`src/rtl/parser_pkg.sv`:
```
// Shared constants and encodings for the signed decimal command parser.
package parser_pkg;

  // ASCII characters recognised by the parser
  localparam logic [7:0] CH_0     = 8'h30;
  localparam logic [7:0] CH_9     = 8'h39;
  localparam logic [7:0] CH_MINUS = 8'h2D;
  localparam logic [7:0] CH_SPACE = 8'h20;
  localparam logic [7:0] CH_CR    = 8'h0D;
  localparam logic [7:0] CH_LF    = 8'h0A;
  localparam logic [7:0] CH_COMMA = 8'h2C;

  // Token FSM states
  typedef enum logic [1:0] {
    ST_IDLE   = 2'd0,
    ST_SIGN   = 2'd1,
    ST_DIGITS = 2'd2,
    ST_SKIP   = 2'd3
  } state_t;

  // Byte classification
  typedef enum logic [1:0] {
    CC_DIGIT = 2'd0,
    CC_MINUS = 2'd1,
    CC_DELIM = 2'd2,
    CC_OTHER = 2'd3
  } char_class_t;

  // Rejection causes reported on err_code
  localparam logic [1:0] ERR_NONE      = 2'b00;
  localparam logic [1:0] ERR_ILLEGAL   = 2'b01;
  localparam logic [1:0] ERR_OVERFLOW  = 2'b10;
  localparam logic [1:0] ERR_NO_DIGITS = 2'b11;

endpackage

```
`src/rtl/ascii_char_class.sv`:
```
// Combinational byte classifier: digit / minus / delimiter / other, plus digit value.
module ascii_char_class
  import parser_pkg::*;
(
  input  logic [7:0]  rx_data,
  output char_class_t char_class,
  output logic [3:0]  digit
);

  // Classify the byte; the digit value is only meaningful for CC_DIGIT
  always_comb begin
    char_class = CC_OTHER;
    digit      = 4'd0;
    if (rx_data >= CH_0 && rx_data <= CH_9) begin
      char_class = CC_DIGIT;
      digit      = rx_data[3:0];
    end else if (rx_data == CH_MINUS) begin
      char_class = CC_MINUS;
    end else if (rx_data == CH_SPACE || rx_data == CH_CR ||
                 rx_data == CH_LF    || rx_data == CH_COMMA) begin
      char_class = CC_DELIM;
    end
  end

endmodule

```
`src/rtl/signed_cmd_parser.sv`:
```
// Turns a UART byte stream into signed decimal integers with error reporting.
module signed_cmd_parser
  import parser_pkg::*;
#(
  parameter int WIDTH = 16
) (
  input  logic             clk,
  input  logic             rst,
  input  logic [7:0]       rx_data,
  input  logic             rx_valid,
  input  logic             abort,
  output logic [WIDTH-1:0] number_out,
  output logic             number_valid,
  output logic             err_valid,
  output logic [1:0]       err_code,
  output logic             busy
);

  // Magnitude is WIDTH+1 bits; candidate math gets headroom for acc*10+9
  localparam int AW = WIDTH + 1;
  localparam int CW = WIDTH + 5;
  localparam logic [CW-1:0] LIM_POS = (CW'(1) << (WIDTH - 1)) - CW'(1);
  localparam logic [CW-1:0] LIM_NEG = CW'(1) << (WIDTH - 1);

  state_t           state_reg, state_next;
  logic [AW-1:0]    acc_reg, acc_next;
  logic             neg_reg, neg_next;
  logic             ovf_reg, ovf_next;
  logic [WIDTH-1:0] number_out_reg, number_out_next;
  logic             number_valid_reg, number_valid_next;
  logic             err_valid_reg, err_valid_next;
  logic [1:0]       err_code_reg, err_code_next;

  char_class_t      cclass;
  logic [3:0]       digit;
  logic [CW-1:0]    base, cand;
  logic             neg_eff, fits;
  logic [AW-1:0]    acc_neg;

  ascii_char_class u_class (
    .rx_data    (rx_data),
    .char_class (cclass),
    .digit      (digit)
  );

  assign acc_neg = AW'(0) - acc_reg;

  // Candidate magnitude after appending this digit; a new token starts from zero
  always_comb begin
    base    = (state_reg == ST_DIGITS) ? CW'(acc_reg) : '0;
    cand    = (base << 3) + (base << 1) + CW'(digit);
    neg_eff = (state_reg == ST_IDLE) ? 1'b0 : neg_reg;
    fits    = (cand <= (neg_eff ? LIM_NEG : LIM_POS));
  end

  // Next-state and next-output logic; abort wins over a same-cycle byte
  always_comb begin
    state_next        = state_reg;
    acc_next          = acc_reg;
    neg_next          = neg_reg;
    ovf_next          = ovf_reg;
    number_out_next   = number_out_reg;
    number_valid_next = 1'b0;
    err_valid_next    = 1'b0;
    err_code_next     = err_code_reg;
    if (abort) begin
      state_next = ST_IDLE;
      acc_next   = '0;
      neg_next   = 1'b0;
      ovf_next   = 1'b0;
    end else if (rx_valid) begin
      unique case (state_reg)
        ST_IDLE: begin
          unique case (cclass)
            CC_DIGIT: begin
              neg_next   = 1'b0;
              ovf_next   = !fits;
              acc_next   = fits ? cand[AW-1:0] : '0;
              state_next = ST_DIGITS;
            end
            CC_MINUS: begin
              neg_next   = 1'b1;
              acc_next   = '0;
              ovf_next   = 1'b0;
              state_next = ST_SIGN;
            end
            CC_DELIM: ;
            CC_OTHER: begin
              err_valid_next = 1'b1;
              err_code_next  = ERR_ILLEGAL;
              state_next     = ST_SKIP;
            end
          endcase
        end
        ST_SIGN: begin
          unique case (cclass)
            CC_DIGIT: begin
              ovf_next   = !fits;
              acc_next   = fits ? cand[AW-1:0] : '0;
              state_next = ST_DIGITS;
            end
            CC_DELIM: begin
              err_valid_next = 1'b1;
              err_code_next  = ERR_NO_DIGITS;
              state_next     = ST_IDLE;
            end
            default: begin
              err_valid_next = 1'b1;
              err_code_next  = ERR_ILLEGAL;
              state_next     = ST_SKIP;
            end
          endcase
        end
        ST_DIGITS: begin
          unique case (cclass)
            CC_DIGIT: begin
              // Once overflowed the magnitude stays frozen, even if a later
              // smaller digit would happen to fit again.
              if (ovf_reg || !fits) ovf_next = 1'b1;
              else                  acc_next = cand[AW-1:0];
            end
            CC_DELIM: begin
              state_next = ST_IDLE;
              if (ovf_reg) begin
                err_valid_next = 1'b1;
                err_code_next  = ERR_OVERFLOW;
              end else begin
                number_valid_next = 1'b1;
                number_out_next   = neg_reg ? acc_neg[WIDTH-1:0] : acc_reg[WIDTH-1:0];
              end
            end
            default: begin
              err_valid_next = 1'b1;
              err_code_next  = ERR_ILLEGAL;
              state_next     = ST_SKIP;
            end
          endcase
        end
        ST_SKIP: begin
          if (cclass == CC_DELIM) state_next = ST_IDLE;
        end
      endcase
    end
  end

  // State, accumulator and registered outputs
  always_ff @(posedge clk) begin
    if (rst) begin
      state_reg        <= ST_IDLE;
      acc_reg          <= '0;
      neg_reg          <= 1'b0;
      ovf_reg          <= 1'b0;
      number_out_reg   <= '0;
      number_valid_reg <= 1'b0;
      err_valid_reg    <= 1'b0;
      err_code_reg     <= ERR_NONE;
    end else begin
      state_reg        <= state_next;
      acc_reg          <= acc_next;
      neg_reg          <= neg_next;
      ovf_reg          <= ovf_next;
      number_out_reg   <= number_out_next;
      number_valid_reg <= number_valid_next;
      err_valid_reg    <= err_valid_next;
      err_code_reg     <= err_code_next;
    end
  end

  assign number_out   = number_out_reg;
  assign number_valid = number_valid_reg;
  assign err_valid    = err_valid_reg;
  assign err_code     = err_code_reg;
  assign busy         = (state_reg != ST_IDLE);

endmodule

```
`config.mk`:
```
export PLATFORM = ihp-sg13g2
export DESIGN_NAME = signed_cmd_parser
export DESIGN_NICKNAME = d
export VERILOG_FILES = /design/src/rtl/parser_pkg.sv /design/src/rtl/ascii_char_class.sv /design/src/rtl/signed_cmd_parser.sv
export SDC_FILE = /design/constraint.sdc
export NUM_CORES = 1
export LEC_CHECK = 0
export ABC_AREA = 0
export BUFFER_PORTS_ARGS = -buffer_cell sg13g2_buf_2
export CELL_PAD_IN_SITES_DETAIL_PLACEMENT = 1
export CELL_PAD_IN_SITES_GLOBAL_PLACEMENT = 2
export CORE_ASPECT_RATIO = 0.75
export CORE_MARGIN = 20
export CORE_UTILIZATION = 35
export DETAILED_ROUTE_END_ITERATION = 8
export GPL_TIMING_DRIVEN = 0
export PLACE_DENSITY_LB_ADDON = 0.1
export SLEW_MARGIN = 10
export SYNTH_ARGS = -nofsm -noshare
export SYNTH_HDL_FRONTEND = slang
export SYNTH_SLANG_ARGS = --single-unit
```
`constraint.sdc`:
```
create_clock -name clk -period 2.6 [get_ports clk]
set_clock_uncertainty 0.1 [all_clocks]
set_input_delay 0.39 -clock clk [delete_from_list [all_inputs] [get_ports clk]]
set_output_delay 0.39 -clock clk [all_outputs]
set_load 0.03 [all_outputs]
```
==> results of run 1 <==
[what timing repair did]
action,CTS,global route
setup buffers,105,42
endpoints found under the setup margin,38,31
pin swaps,36,42
gates resized for setup,57,35
gates cloned,0,0
[metal layers]
layer	up-vias	GRT usage (%)	wire, µm
Metal1	2747	-	-
Metal2	2667	21.6	13300
Metal3	196	16.2	13100
Metal4	8	0.242	1120
Metal5	-	0	31
[worst paths after layout]
check        slack (ns)        start          end
max               -0.25   acc_reg[4]   acc_reg[9]
min                0.21  err_code[1]  err_code[1]
min reg2reg        0.21  err_code[1]  err_code[1]
max reg2reg       -0.25   acc_reg[4]   acc_reg[9]
[Yosys cell counts (all sizes together)]
cell and n:
or2 14, nand3 25, nor3 28, a21oi 47
nor4 15, xor2 26, a22oi 10, a21o 10
or4 4, mux2 22, buf 60, nor2b 22
xnor2 33, nand2 58, a221oi 9, o21ai 67
nand3b 5, nand2b 17, dfrbpq 41, and4 2
nand4 13, nor2 83, inv 21, tiehi 1
and2 24, and3 7, or3 4
[power by group through the flow]
stage / clock [mW] / combinational [mW] / sequential, mW
6_report: 0.452 / 0.128 / 0.858
5_1_grt: 0.485 / 0.139 / 0.858
4_1_cts: 0.460 / 0.118 / 0.858
3_5_place_dp: 0 / 0.101 / 0.866
3_3_place_gp: 0 / 0.0925 / 0.866
2_1_floorplan: 0 / 0.0602 / 0.868
[stage by stage]
step,instances,util [%]
floorplan,708,-
global route,907,47.4
detailed placement,774,40.1
CTS,873,45.4
global placement,738,38.9
finish,907,47.4
[worst max-delay path: cells and delay by family (launching register included)]
family                 cells  cell delay (ns)
AND/OR/NAND/NOR            4             0.37
XOR/XNOR                   2             0.25
multiplexers               1             0.12
AO/OA/AOI/OAI              1             0.08
flip-flops                 1             0.20
buffers and inverters     20             1.62
[kinds of logic (layout without fill, tap and decap cells)]
logic type / count (synthesis) / count (layout) / share of synthesized area (%)
xor gates and xnor gates: 59 / 59 / 10.3
AOI/OAI and AO/OA: 143 / 143 / 16.9
and+or+nand+nor: 321 / 321 / 34.3
buffers and inverters: 81 / 280 / 9.51
DFF: 41 / 41 / 24.1
muxes: 22 / 22 / 4.80
other: 1 / 41 / 0.0872
[final cells by class]
class | count | area, µm² | share of cell area (%)
timing repair buffer | 183 | 1760 | 16.2
clock buffer | 9 | 212 | 1.96
clock inverter | 7 | 38.1 | 0.352
sequential | 41 | 2010 | 18.6
tie | 41 | 298 | 2.75
buffer | 60 | 748 | 6.91
multi-input combinational | 545 | 5640 | 52.1
inverter | 21 | 116 | 1.07
==> flow_metrics.tcl, run 1 <==
set metrics [dict create \
    final_nets 914 \
    ir_drop_mv 5.02 \
    synth_area_um2 8320 \
    die_footprint_um2 37800 \
    cellInternalPower_mw 1.17 \
    core.rowCount 34 \
    hold_buffers 0 \
    timing_worst_slew_pin_value_ns 0.406 \
    result_of_the_run "complete, but fails checks" \
    end_kind "flop" \
    portBuffers 30 \
    timing.setup.tns_ns -3.92 \
    yosys.area.top_type_share_pct 24.1 \
    synth_cell_type_count 38 \
    cts_buffers 9 \
    pins_over_their_slew_limit 0 \
    period_needed_ns 2.85 \
    groute.usage.overall_pct 9.35 \
    grt.overflow.total 0 \
    rsz_0062_raised_after_global_routing "true" \
    clk_root_buffer_cell "sg13g2_buf_8" \
    required_ns 2.56 \
    share_comb_of_total_power_pct 8.9 \
    synth.top_cells.by_area "sg13g2_dfrbpq_1 24%, sg13g2_o21ai_1 7.3%, sg13g2_nor2_1 7.2%" \
    setup_violations 18 \
    first_pass_iters 4 \
    detailroute.via_count 5618 \
    synthesis.area_per_instance_um2 12.5 \
    pin_count_of_the_biggest_net_entering_global_routing 9 \
    worstSetupPathType "flop to flop" \
    drt_iter0_drc 315 \
    wire_per_inst_um 30.4 \
    tap-cell-count 0 \
    clock_tree.buffer_depth 2 \
    timing.hold.worst_path_depth 2 \
    crit_path_launch_type "flop" \
    worstPathArrival_ns 2.80 \
    power.static_leakage_nw 714 \
    violations "setup timing" \
    synth_area_leader_cell "sg13g2_dfrbpq_1" \
    seq_power_share_pct 59.7 \
    power.density_nw_per_um2 133 \
    synth-seq-area-share_pct 24.1 \
    gpl.final_weighted_congestion 0.496 \
    per_cell_via_count_in_the_routed_design 6.19 \
    hp-class "flop to flop" \
    worst_path_largest_cell_delay_ns 0.20 \
    antenna_cells_inserted 0 \
    die_w_um 218 \
    design.portCount 33 \
    highest_count_cells_in_the_layout_ignoring_fill_and_taps "146 x sg13g2_buf_1, 82 x sg13g2_nor2_1, 67 x sg13g2_o21ai_1" \
    ff_latch_count_synth 41 \
    worst_path_max_delay_cell "sg13g2_dfrbpq_1" \
    tritoncts_sinks 41 \
    worst-r2r-cell-count 28 \
    fmax_mhz 351 \
    swShare_pct 18.4 \
    die_extent_in_y_um 174 \
    crit_path_max_fanout 8 \
    mostFrequentLayoutCell "sg13g2_buf_1" \
    place_ws_ns -1.11 \
    drv_fanout 0 \
    floorplan.initialDensity_pct 36.4 \
    share_of_final_layout_standard_cells_stronger_than_drive_strength_1_pct 15.4 \
    cts.reportedPaths.clkPinSlew_ns 0.03 \
    grt_pass1_vias 5664 \
    filler_cell_count 1717 \
    hold_violations 0 \
    drv.max_cap_violation_count 0 \
    cts_htree_levels 3 \
    fin_crit_sh_pct 109 \
    syn2layout_area_growth_pct 30.1 \
    grt_pass1_wl_um 40800 \
    post_placement_cell_area_um2 9140 \
    post-route-worst-setup-slack_ns -0.246 \
    worstSkewPairLatency_ns 0.17 \
    cp_common_cell "sg13g2_buf_1" \
    synth_warnings 1 \
    pwr-share-clk_pct 31.4 \
    cts_tree "done" \
    largest_register_ffs 17 \
    drtAntennaViolNets 0 \
    detail_route.drc_violations 0 \
    dp.final_hpwl_um 20500 \
    timing.hold.ws_ns 0.206 \
    cell_count_after_synthesis 668 \
    overall_power_of_the_completed_layout_mw 1.44 \
    worst_slew_margin_rel_pct 83.8 \
    design_area_um2 10800 \
    grt_antenna_before_repair 0 \
    fp.coreArea_um2 22800 \
    drt_wl_total_um 27600 \
    switching_pwr_uw 264 \
]
Note: power is estimated with default switching activity, not from simulation.
==> inputs of run 2 (changes only) <==
- PLACE_DENSITY: unset -> 0.86
- PLACE_DENSITY_LB_ADDON: 0.1 -> unset
==> run 2 against run 1 <==
Compared with the run above:
- the run still ends with setup timing unresolved
- register-to-register slack gained 0.10 ns
- clock power barely moved
- clock-buffer cell count did not move
- final cell count fell by 1.4%
- critical path type unchanged
- largest power group unchanged
==> flow_metrics.tcl, run 2 (same netlist as run 1, synthesis figures left out) <==
set metrics [dict create \
    first_pass_iters 5 \
    power.static_leakage_nw 712 \
    syn2layout_area_growth_pct 30.2 \
    detail_route.drc_violations 0 \
    grt.overflow.total 0 \
    drt_wl_total_um 26900 \
    fp.coreArea_um2 22800 \
    detailroute.via_count 5570 \
    hp-class "flop to flop" \
    die_footprint_um2 37800 \
    drtAntennaViolNets 0 \
    timing.hold.ws_ns 0.208 \
    worstPathArrival_ns 2.70 \
    core.rowCount 34 \
    setup_violations 18 \
    end_kind "flop" \
    die_extent_in_y_um 174 \
    worst_slew_margin_rel_pct 81.3 \
    floorplan.initialDensity_pct 36.4 \
    violations "setup timing" \
    tritoncts_sinks 41 \
    cts.reportedPaths.clkPinSlew_ns 0.03 \
    cts_buffers 9 \
    die_w_um 218 \
    rsz_0062_raised_after_global_routing "true" \
    clk_root_buffer_cell "sg13g2_buf_8" \
    required_ns 2.56 \
    grtUsagemetal3_pct 15.0 \
    pins_over_their_slew_limit 0 \
    cts_tree "done" \
    place_ws_ns -1.03 \
    groute.usage.overall_pct 9.10 \
    globalRoutemetal2Util_pct 21.8 \
    worstSkewPairLatency_ns 0.18 \
    fmax_mhz 365 \
    dp.final_hpwl_um 20000 \
    post_placement_cell_area_um2 9140 \
    antenna_cells_inserted 0 \
    mostFrequentLayoutCell "sg13g2_buf_1" \
    portBuffers 30 \
    finish.utilization_pct 47.4 \
    highest_count_cells_in_the_layout_ignoring_fill_and_taps "133 x sg13g2_buf_1, 81 x sg13g2_nor2_1, 67 x sg13g2_o21ai_1" \
    crit_path_max_fanout 8 \
    globalRoutemetal4Util_pct 0.358 \
    drv.max_cap_violation_count 0 \
    grt_pass1_vias 5732 \
    power.density_nw_per_um2 134 \
    gpl.final_weighted_congestion 0.491 \
    per_cell_via_count_in_the_routed_design 6.23 \
    period_needed_ns 2.74 \
    drt_iter0_drc 313 \
    hold_violations 0 \
    fin_crit_sh_pct 105 \
    gr-max-usage-layer "Metal2" \
    largest_register_ffs 17 \
    clock_tree.buffer_depth 2 \
    design_area_um2 10800 \
    worstSetupPathType "flop to flop" \
    grt_antenna_before_repair 0 \
    crit_path_launch_type "flop" \
    cts_htree_levels 3 \
    design.portCount 33 \
    share_of_final_layout_standard_cells_stronger_than_drive_strength_1_pct 16.0 \
    drv_fanout 0 \
    timing.setup.tns_ns -1.66 \
    tap-cell-count 0 \
    final_nets 901 \
    timing.hold.worst_path_depth 2 \
    wire_per_inst_um 30.1 \
    result_of_the_run "complete, but fails checks" \
    pin_count_of_the_biggest_net_entering_global_routing 9 \
    timing_worst_slew_pin_value_ns 0.468 \
    post-route-worst-setup-slack_ns -0.142 \
    grt_pass1_wl_um 40200 \
    worst-r2r-cell-count 18 \
    ir_drop_mv 2.39 \
]
-- run 2: power breakdown --
part / internal [mW] / switching [mW]
sequential: 0.858 / 0.00120
combinational: 0.0592 / 0.0758
clock: 0.263 / 0.191
total: 1.18 / 0.268
-- run 2: stage by stage --
step / power, mW / std cells
detailed placement: 0.964 / 774
global route: 1.49 / 894
floorplan: 0.928 / 708
CTS: 1.44 / 870
finish: 1.45 / 894
global placement: 0.955 / 738
-- run 2: worst paths after layout --
kind | start | endpoint | slack, ns
setup / recovery | acc_reg[8] | acc_reg[5] | -0.14
hold / removal | err_code[1] | err_code[1] | 0.21
setup reg to reg | acc_reg[8] | acc_reg[5] | -0.14
hold reg to reg | err_code[1] | err_code[1] | 0.21
-- run 2: worst max-delay path: stages, from the launching register on --
cell and delay, ns:
sg13g2_dfrbpq_2 0.21, sg13g2_buf_2 0.10, sg13g2_buf_4 0.13, sg13g2_xor2_1 0.13, sg13g2_xnor2_1 0.17, sg13g2_nand3_1 0.13
sg13g2_buf_4 0.11, sg13g2_buf_1 0.09, sg13g2_nor4_2 0.12, sg13g2_and3_1 0.18, sg13g2_o21ai_1 0.12, sg13g2_and3_1 0.15
sg13g2_nor3_1 0.19, sg13g2_o21ai_1 0.11, sg13g2_o21ai_1 0.14, sg13g2_buf_8 0.12, sg13g2_buf_16 0.07, sg13g2_buf_16 0.07
sg13g2_mux2_1 0.16
-- run 2: what timing repair did --
action	CTS	global route
hold buffers	0	0
pin swaps	45	40
endpoints found under the setup margin	37	26
resized for setup	71	33
setup buffers	84	29
-- run 2: cell type report --
type                            count  area [µm²]
Buffer                             58         775
Clock buffer                        9         212
Clock inverter                      7        38.1
Fill cell                        1732       12000
Inverter                           21         116
Multi-Input combinational cell    545        5660
Sequential cell                    41        2020
Tie cell                           41         298
Timing Repair Buffer              172        1710
-- run 2: routing by layer --
layer	share of wire (%)	wire length (µm)
Metal5	0.037	10
Metal4	4.7	1250
Metal2	50	13500
Metal3	45	12100
==> inputs of run 3 (changes only) <==
- CORE_UTILIZATION: 35 -> 42
- PLACE_DENSITY: 0.86 -> 0.95
- clock period: 2.6 -> 3.25 ns (I/O delays scaled with it)
==> run 3 against run 2 <==
Compared with the run above:
- the flow now finishes without violations
- non-clock buffer count shrank 83
- clock power shrank 23%
- core utilization grew 3.2 points
- final cell count shrank 9.3%
- register-to-register slack gained 0.26 ns
- combinational power shrank 38%
- via count shrank 8.6%
- power shrank 23%
- global-route usage grew 0.38 points
- sequential power shrank 20%
==> flow_metrics.tcl, run 3 (same netlist as run 1, synthesis figures left out) <==
set metrics [dict create \
    result_of_the_run "finished, final reports clean" \
    die_footprint_um2 32800 \
    drt_iter0_drc 317 \
    worst_path_max_delay_cell "sg13g2_a221oi_1" \
    wire_per_inst_um 29.2 \
    hold_crit_start "err_code[1]" \
    clock_tree.buffer_depth 2 \
    r2r_slack_ns 0.12 \
    drv.max_cap_violation_count 0 \
    drt_wl_total_um 23700 \
    hold_violations 0 \
    worst_slew_margin_rel_pct 81.4 \
    required_ns 3.20 \
    final_nets 818 \
    core.rowCount 31 \
    die_w_um 203 \
    timing.hold.ws_ns 0.194 \
    cp_common_cell "sg13g2_buf_2" \
    highest_count_cells_in_the_layout_ignoring_fill_and_taps "82 x sg13g2_nor2_1, 77 x sg13g2_buf_1, 67 x sg13g2_o21ai_1" \
    tritoncts_sinks 41 \
    ir_drop_mv 1.56 \
    syn2layout_area_growth_pct 15.8 \
    worst_r2r_startpoint "acc_reg[5]" \
    drtAntennaViolNets 0 \
    cts_tree "done" \
    worst_path_largest_cell_delay_ns 0.28 \
    antenna_cells_inserted 0 \
    power.density_nw_per_um2 116 \
    fin_crit_sh_pct 99.6 \
    period_needed_ns 3.24 \
    crit_chain "buf_8 > buf_2 > or2_2 > nor4_2 > a221oi_1 > buf_2 > xnor2_1 > a221oi_1 > xor2_1 > nand3_1 > a221oi_1 > buf_2 > nor4_2 > o21ai_1 > buf_8 > buf_16 > buf_2 > mux2_1" \
    tap-cell-count 0 \
    cts.reportedPaths.clkPinSlew_ns 0.03 \
    grt_antenna_before_repair 0 \
    grt_pass1_vias 5335 \
    crit-reg2reg-capture "acc_reg[5]" \
    per_cell_via_count_in_the_routed_design 6.28 \
    largest_register_ffs 17 \
    worst-r2r-cell-count 19 \
    end_kind "flop" \
    fp.coreArea_um2 19000 \
    crit_path_max_fanout 8 \
    timing_worst_slew_pin_value_ns 0.466 \
    hp-class "flop to flop" \
    grt.overflow.total 0 \
    worst_hold_path.endpoint "err_code[1]" \
    cts_htree_levels 3 \
    share_of_final_layout_standard_cells_stronger_than_drive_strength_1_pct 11.2 \
    pin_count_of_the_biggest_net_entering_global_routing 9 \
    pins_over_their_slew_limit 0 \
    floorplan.initialDensity_pct 43.8 \
    timing.hold.worst_path_depth 2 \
    dp.final_hpwl_um 19500 \
    power.static_leakage_nw 540 \
    detailroute.via_count 5093 \
    timing.critical_path.max_delay_family "buffers and inverters" \
    setup_violations 0 \
    cts_buffers 9 \
    worstSkewPairLatency_ns 0.17 \
    register_area_um2 2010 \
    worstSetupPathType "input port to flop" \
    gpl.final_weighted_congestion 0.503 \
    filler_cell_count 1459 \
    hold_buffers 0 \
    design.portCount 33 \
    mostFrequentLayoutCell "sg13g2_nor2_1" \
    fmax_mhz 309 \
    number_of_buffers_and_inverters_on_the_critical_path 7 \
    drv_fanout 0 \
    crit_path_launch_type "input port" \
    first_pass_iters 5 \
    portBuffers 30 \
    clk_root_buffer_cell "sg13g2_buf_8" \
    grt_pass1_wl_um 36200 \
    finish.utilization_pct 50.7 \
    die_extent_in_y_um 162 \
    groute.usage.overall_pct 9.48 \
    multi_input_logic_area_um2 5540 \
    detail_route.drc_violations 0 \
    worstPathArrival_ns 3.19 \
]
## run 3: cell types whose count changed in the layout (fill, tap and decap cells not counted), moves of 4 or more
cell	delta
sg13g2_buf_4	-6
sg13g2_buf_1	-56
sg13g2_nor4_1	+4
sg13g2_dfrbpq_1	+5
sg13g2_nand2_1	+5
sg13g2_buf_16	-5
sg13g2_nand2_2	-5
sg13g2_nor3_2	-4
sg13g2_nor3_1	+4
sg13g2_dfrbpq_2	-5
sg13g2_buf_8	-14
sg13g2_nor4_2	-4
## run 3: routing by layer
metal	part of all wire [%]	global-route usage, %	wire, µm
Metal2	49	22.3	11700
Metal3	48	16.2	11400
Metal4	2.5	0.0960	587
Metal5	0	0	0
## run 3: how the worst max path moves through the flow
stage | start | end | slack [ns] | cells past startpoint
5_1_grt | rx_data[1] | acc_reg[3] | -0.06 | 18
3_5_place_dp | rx_data[1] | acc_reg[3] | -0.32 | 16
6_report | rx_data[1] | acc_reg[5] | 0.01 | 18
4_1_cts | state_reg[0] | acc_reg[3] | 0.03 | 21
2_1_floorplan | rx_data[6] | acc_reg[11] | 0.67 | 14
3_3_place_gp | rx_data[6] | acc_reg[7] | 0.1 | 15
## run 3: area by class of cell
cell class	count	area share, %
plain buffers	60	7.14
clock buffers	9	2.20
clock inverters	7	0.395
inverters	21	1.19
multi-input cells	545	57.5
flip-flops and latches	41	20.8
tie cells	41	3.09
repair buffers	87	7.61
## run 3: stage by stage
stage	worst slack (ns)	area, µm²	std cells	total power, mW	TNS, ns
after detailed placement	-0.324	9140	774	0.771	-2.57
after global routing	-0.0585	9640	811	1.15	-0.370
after global placement	0.0978	8880	738	0.764	0
after floorplan	0.666	8610	708	0.742	0
final	0.0144	9640	811	1.12	0
after CTS	0.0279	9440	792	1.12	0
## run 3: power breakdown
part | switching (mW) | internal (mW) | total (mW)
clock | 0.141 | 0.210 | 0.351
sequential | 0.000692 | 0.686 | 0.687
combinational | 0.0544 | 0.0289 | 0.0833
total | 0.196 | 0.925 | 1.12
## run 3: what timing repair did
item | CTS | global route
gates resized for setup | 6 | 8
setup buffers | 2 | 19
endpoints found under the setup margin | 10 | 8
pin swaps | 1 | 13
## run 3: worst min-delay path, delay by kind of cell (launching register included)
family / cells / cell delay, ns
AOI/OAI and AO/OA: 1 / 0.05
DFF: 1 / 0.18
and+or+nand+nor: 1 / 0.03
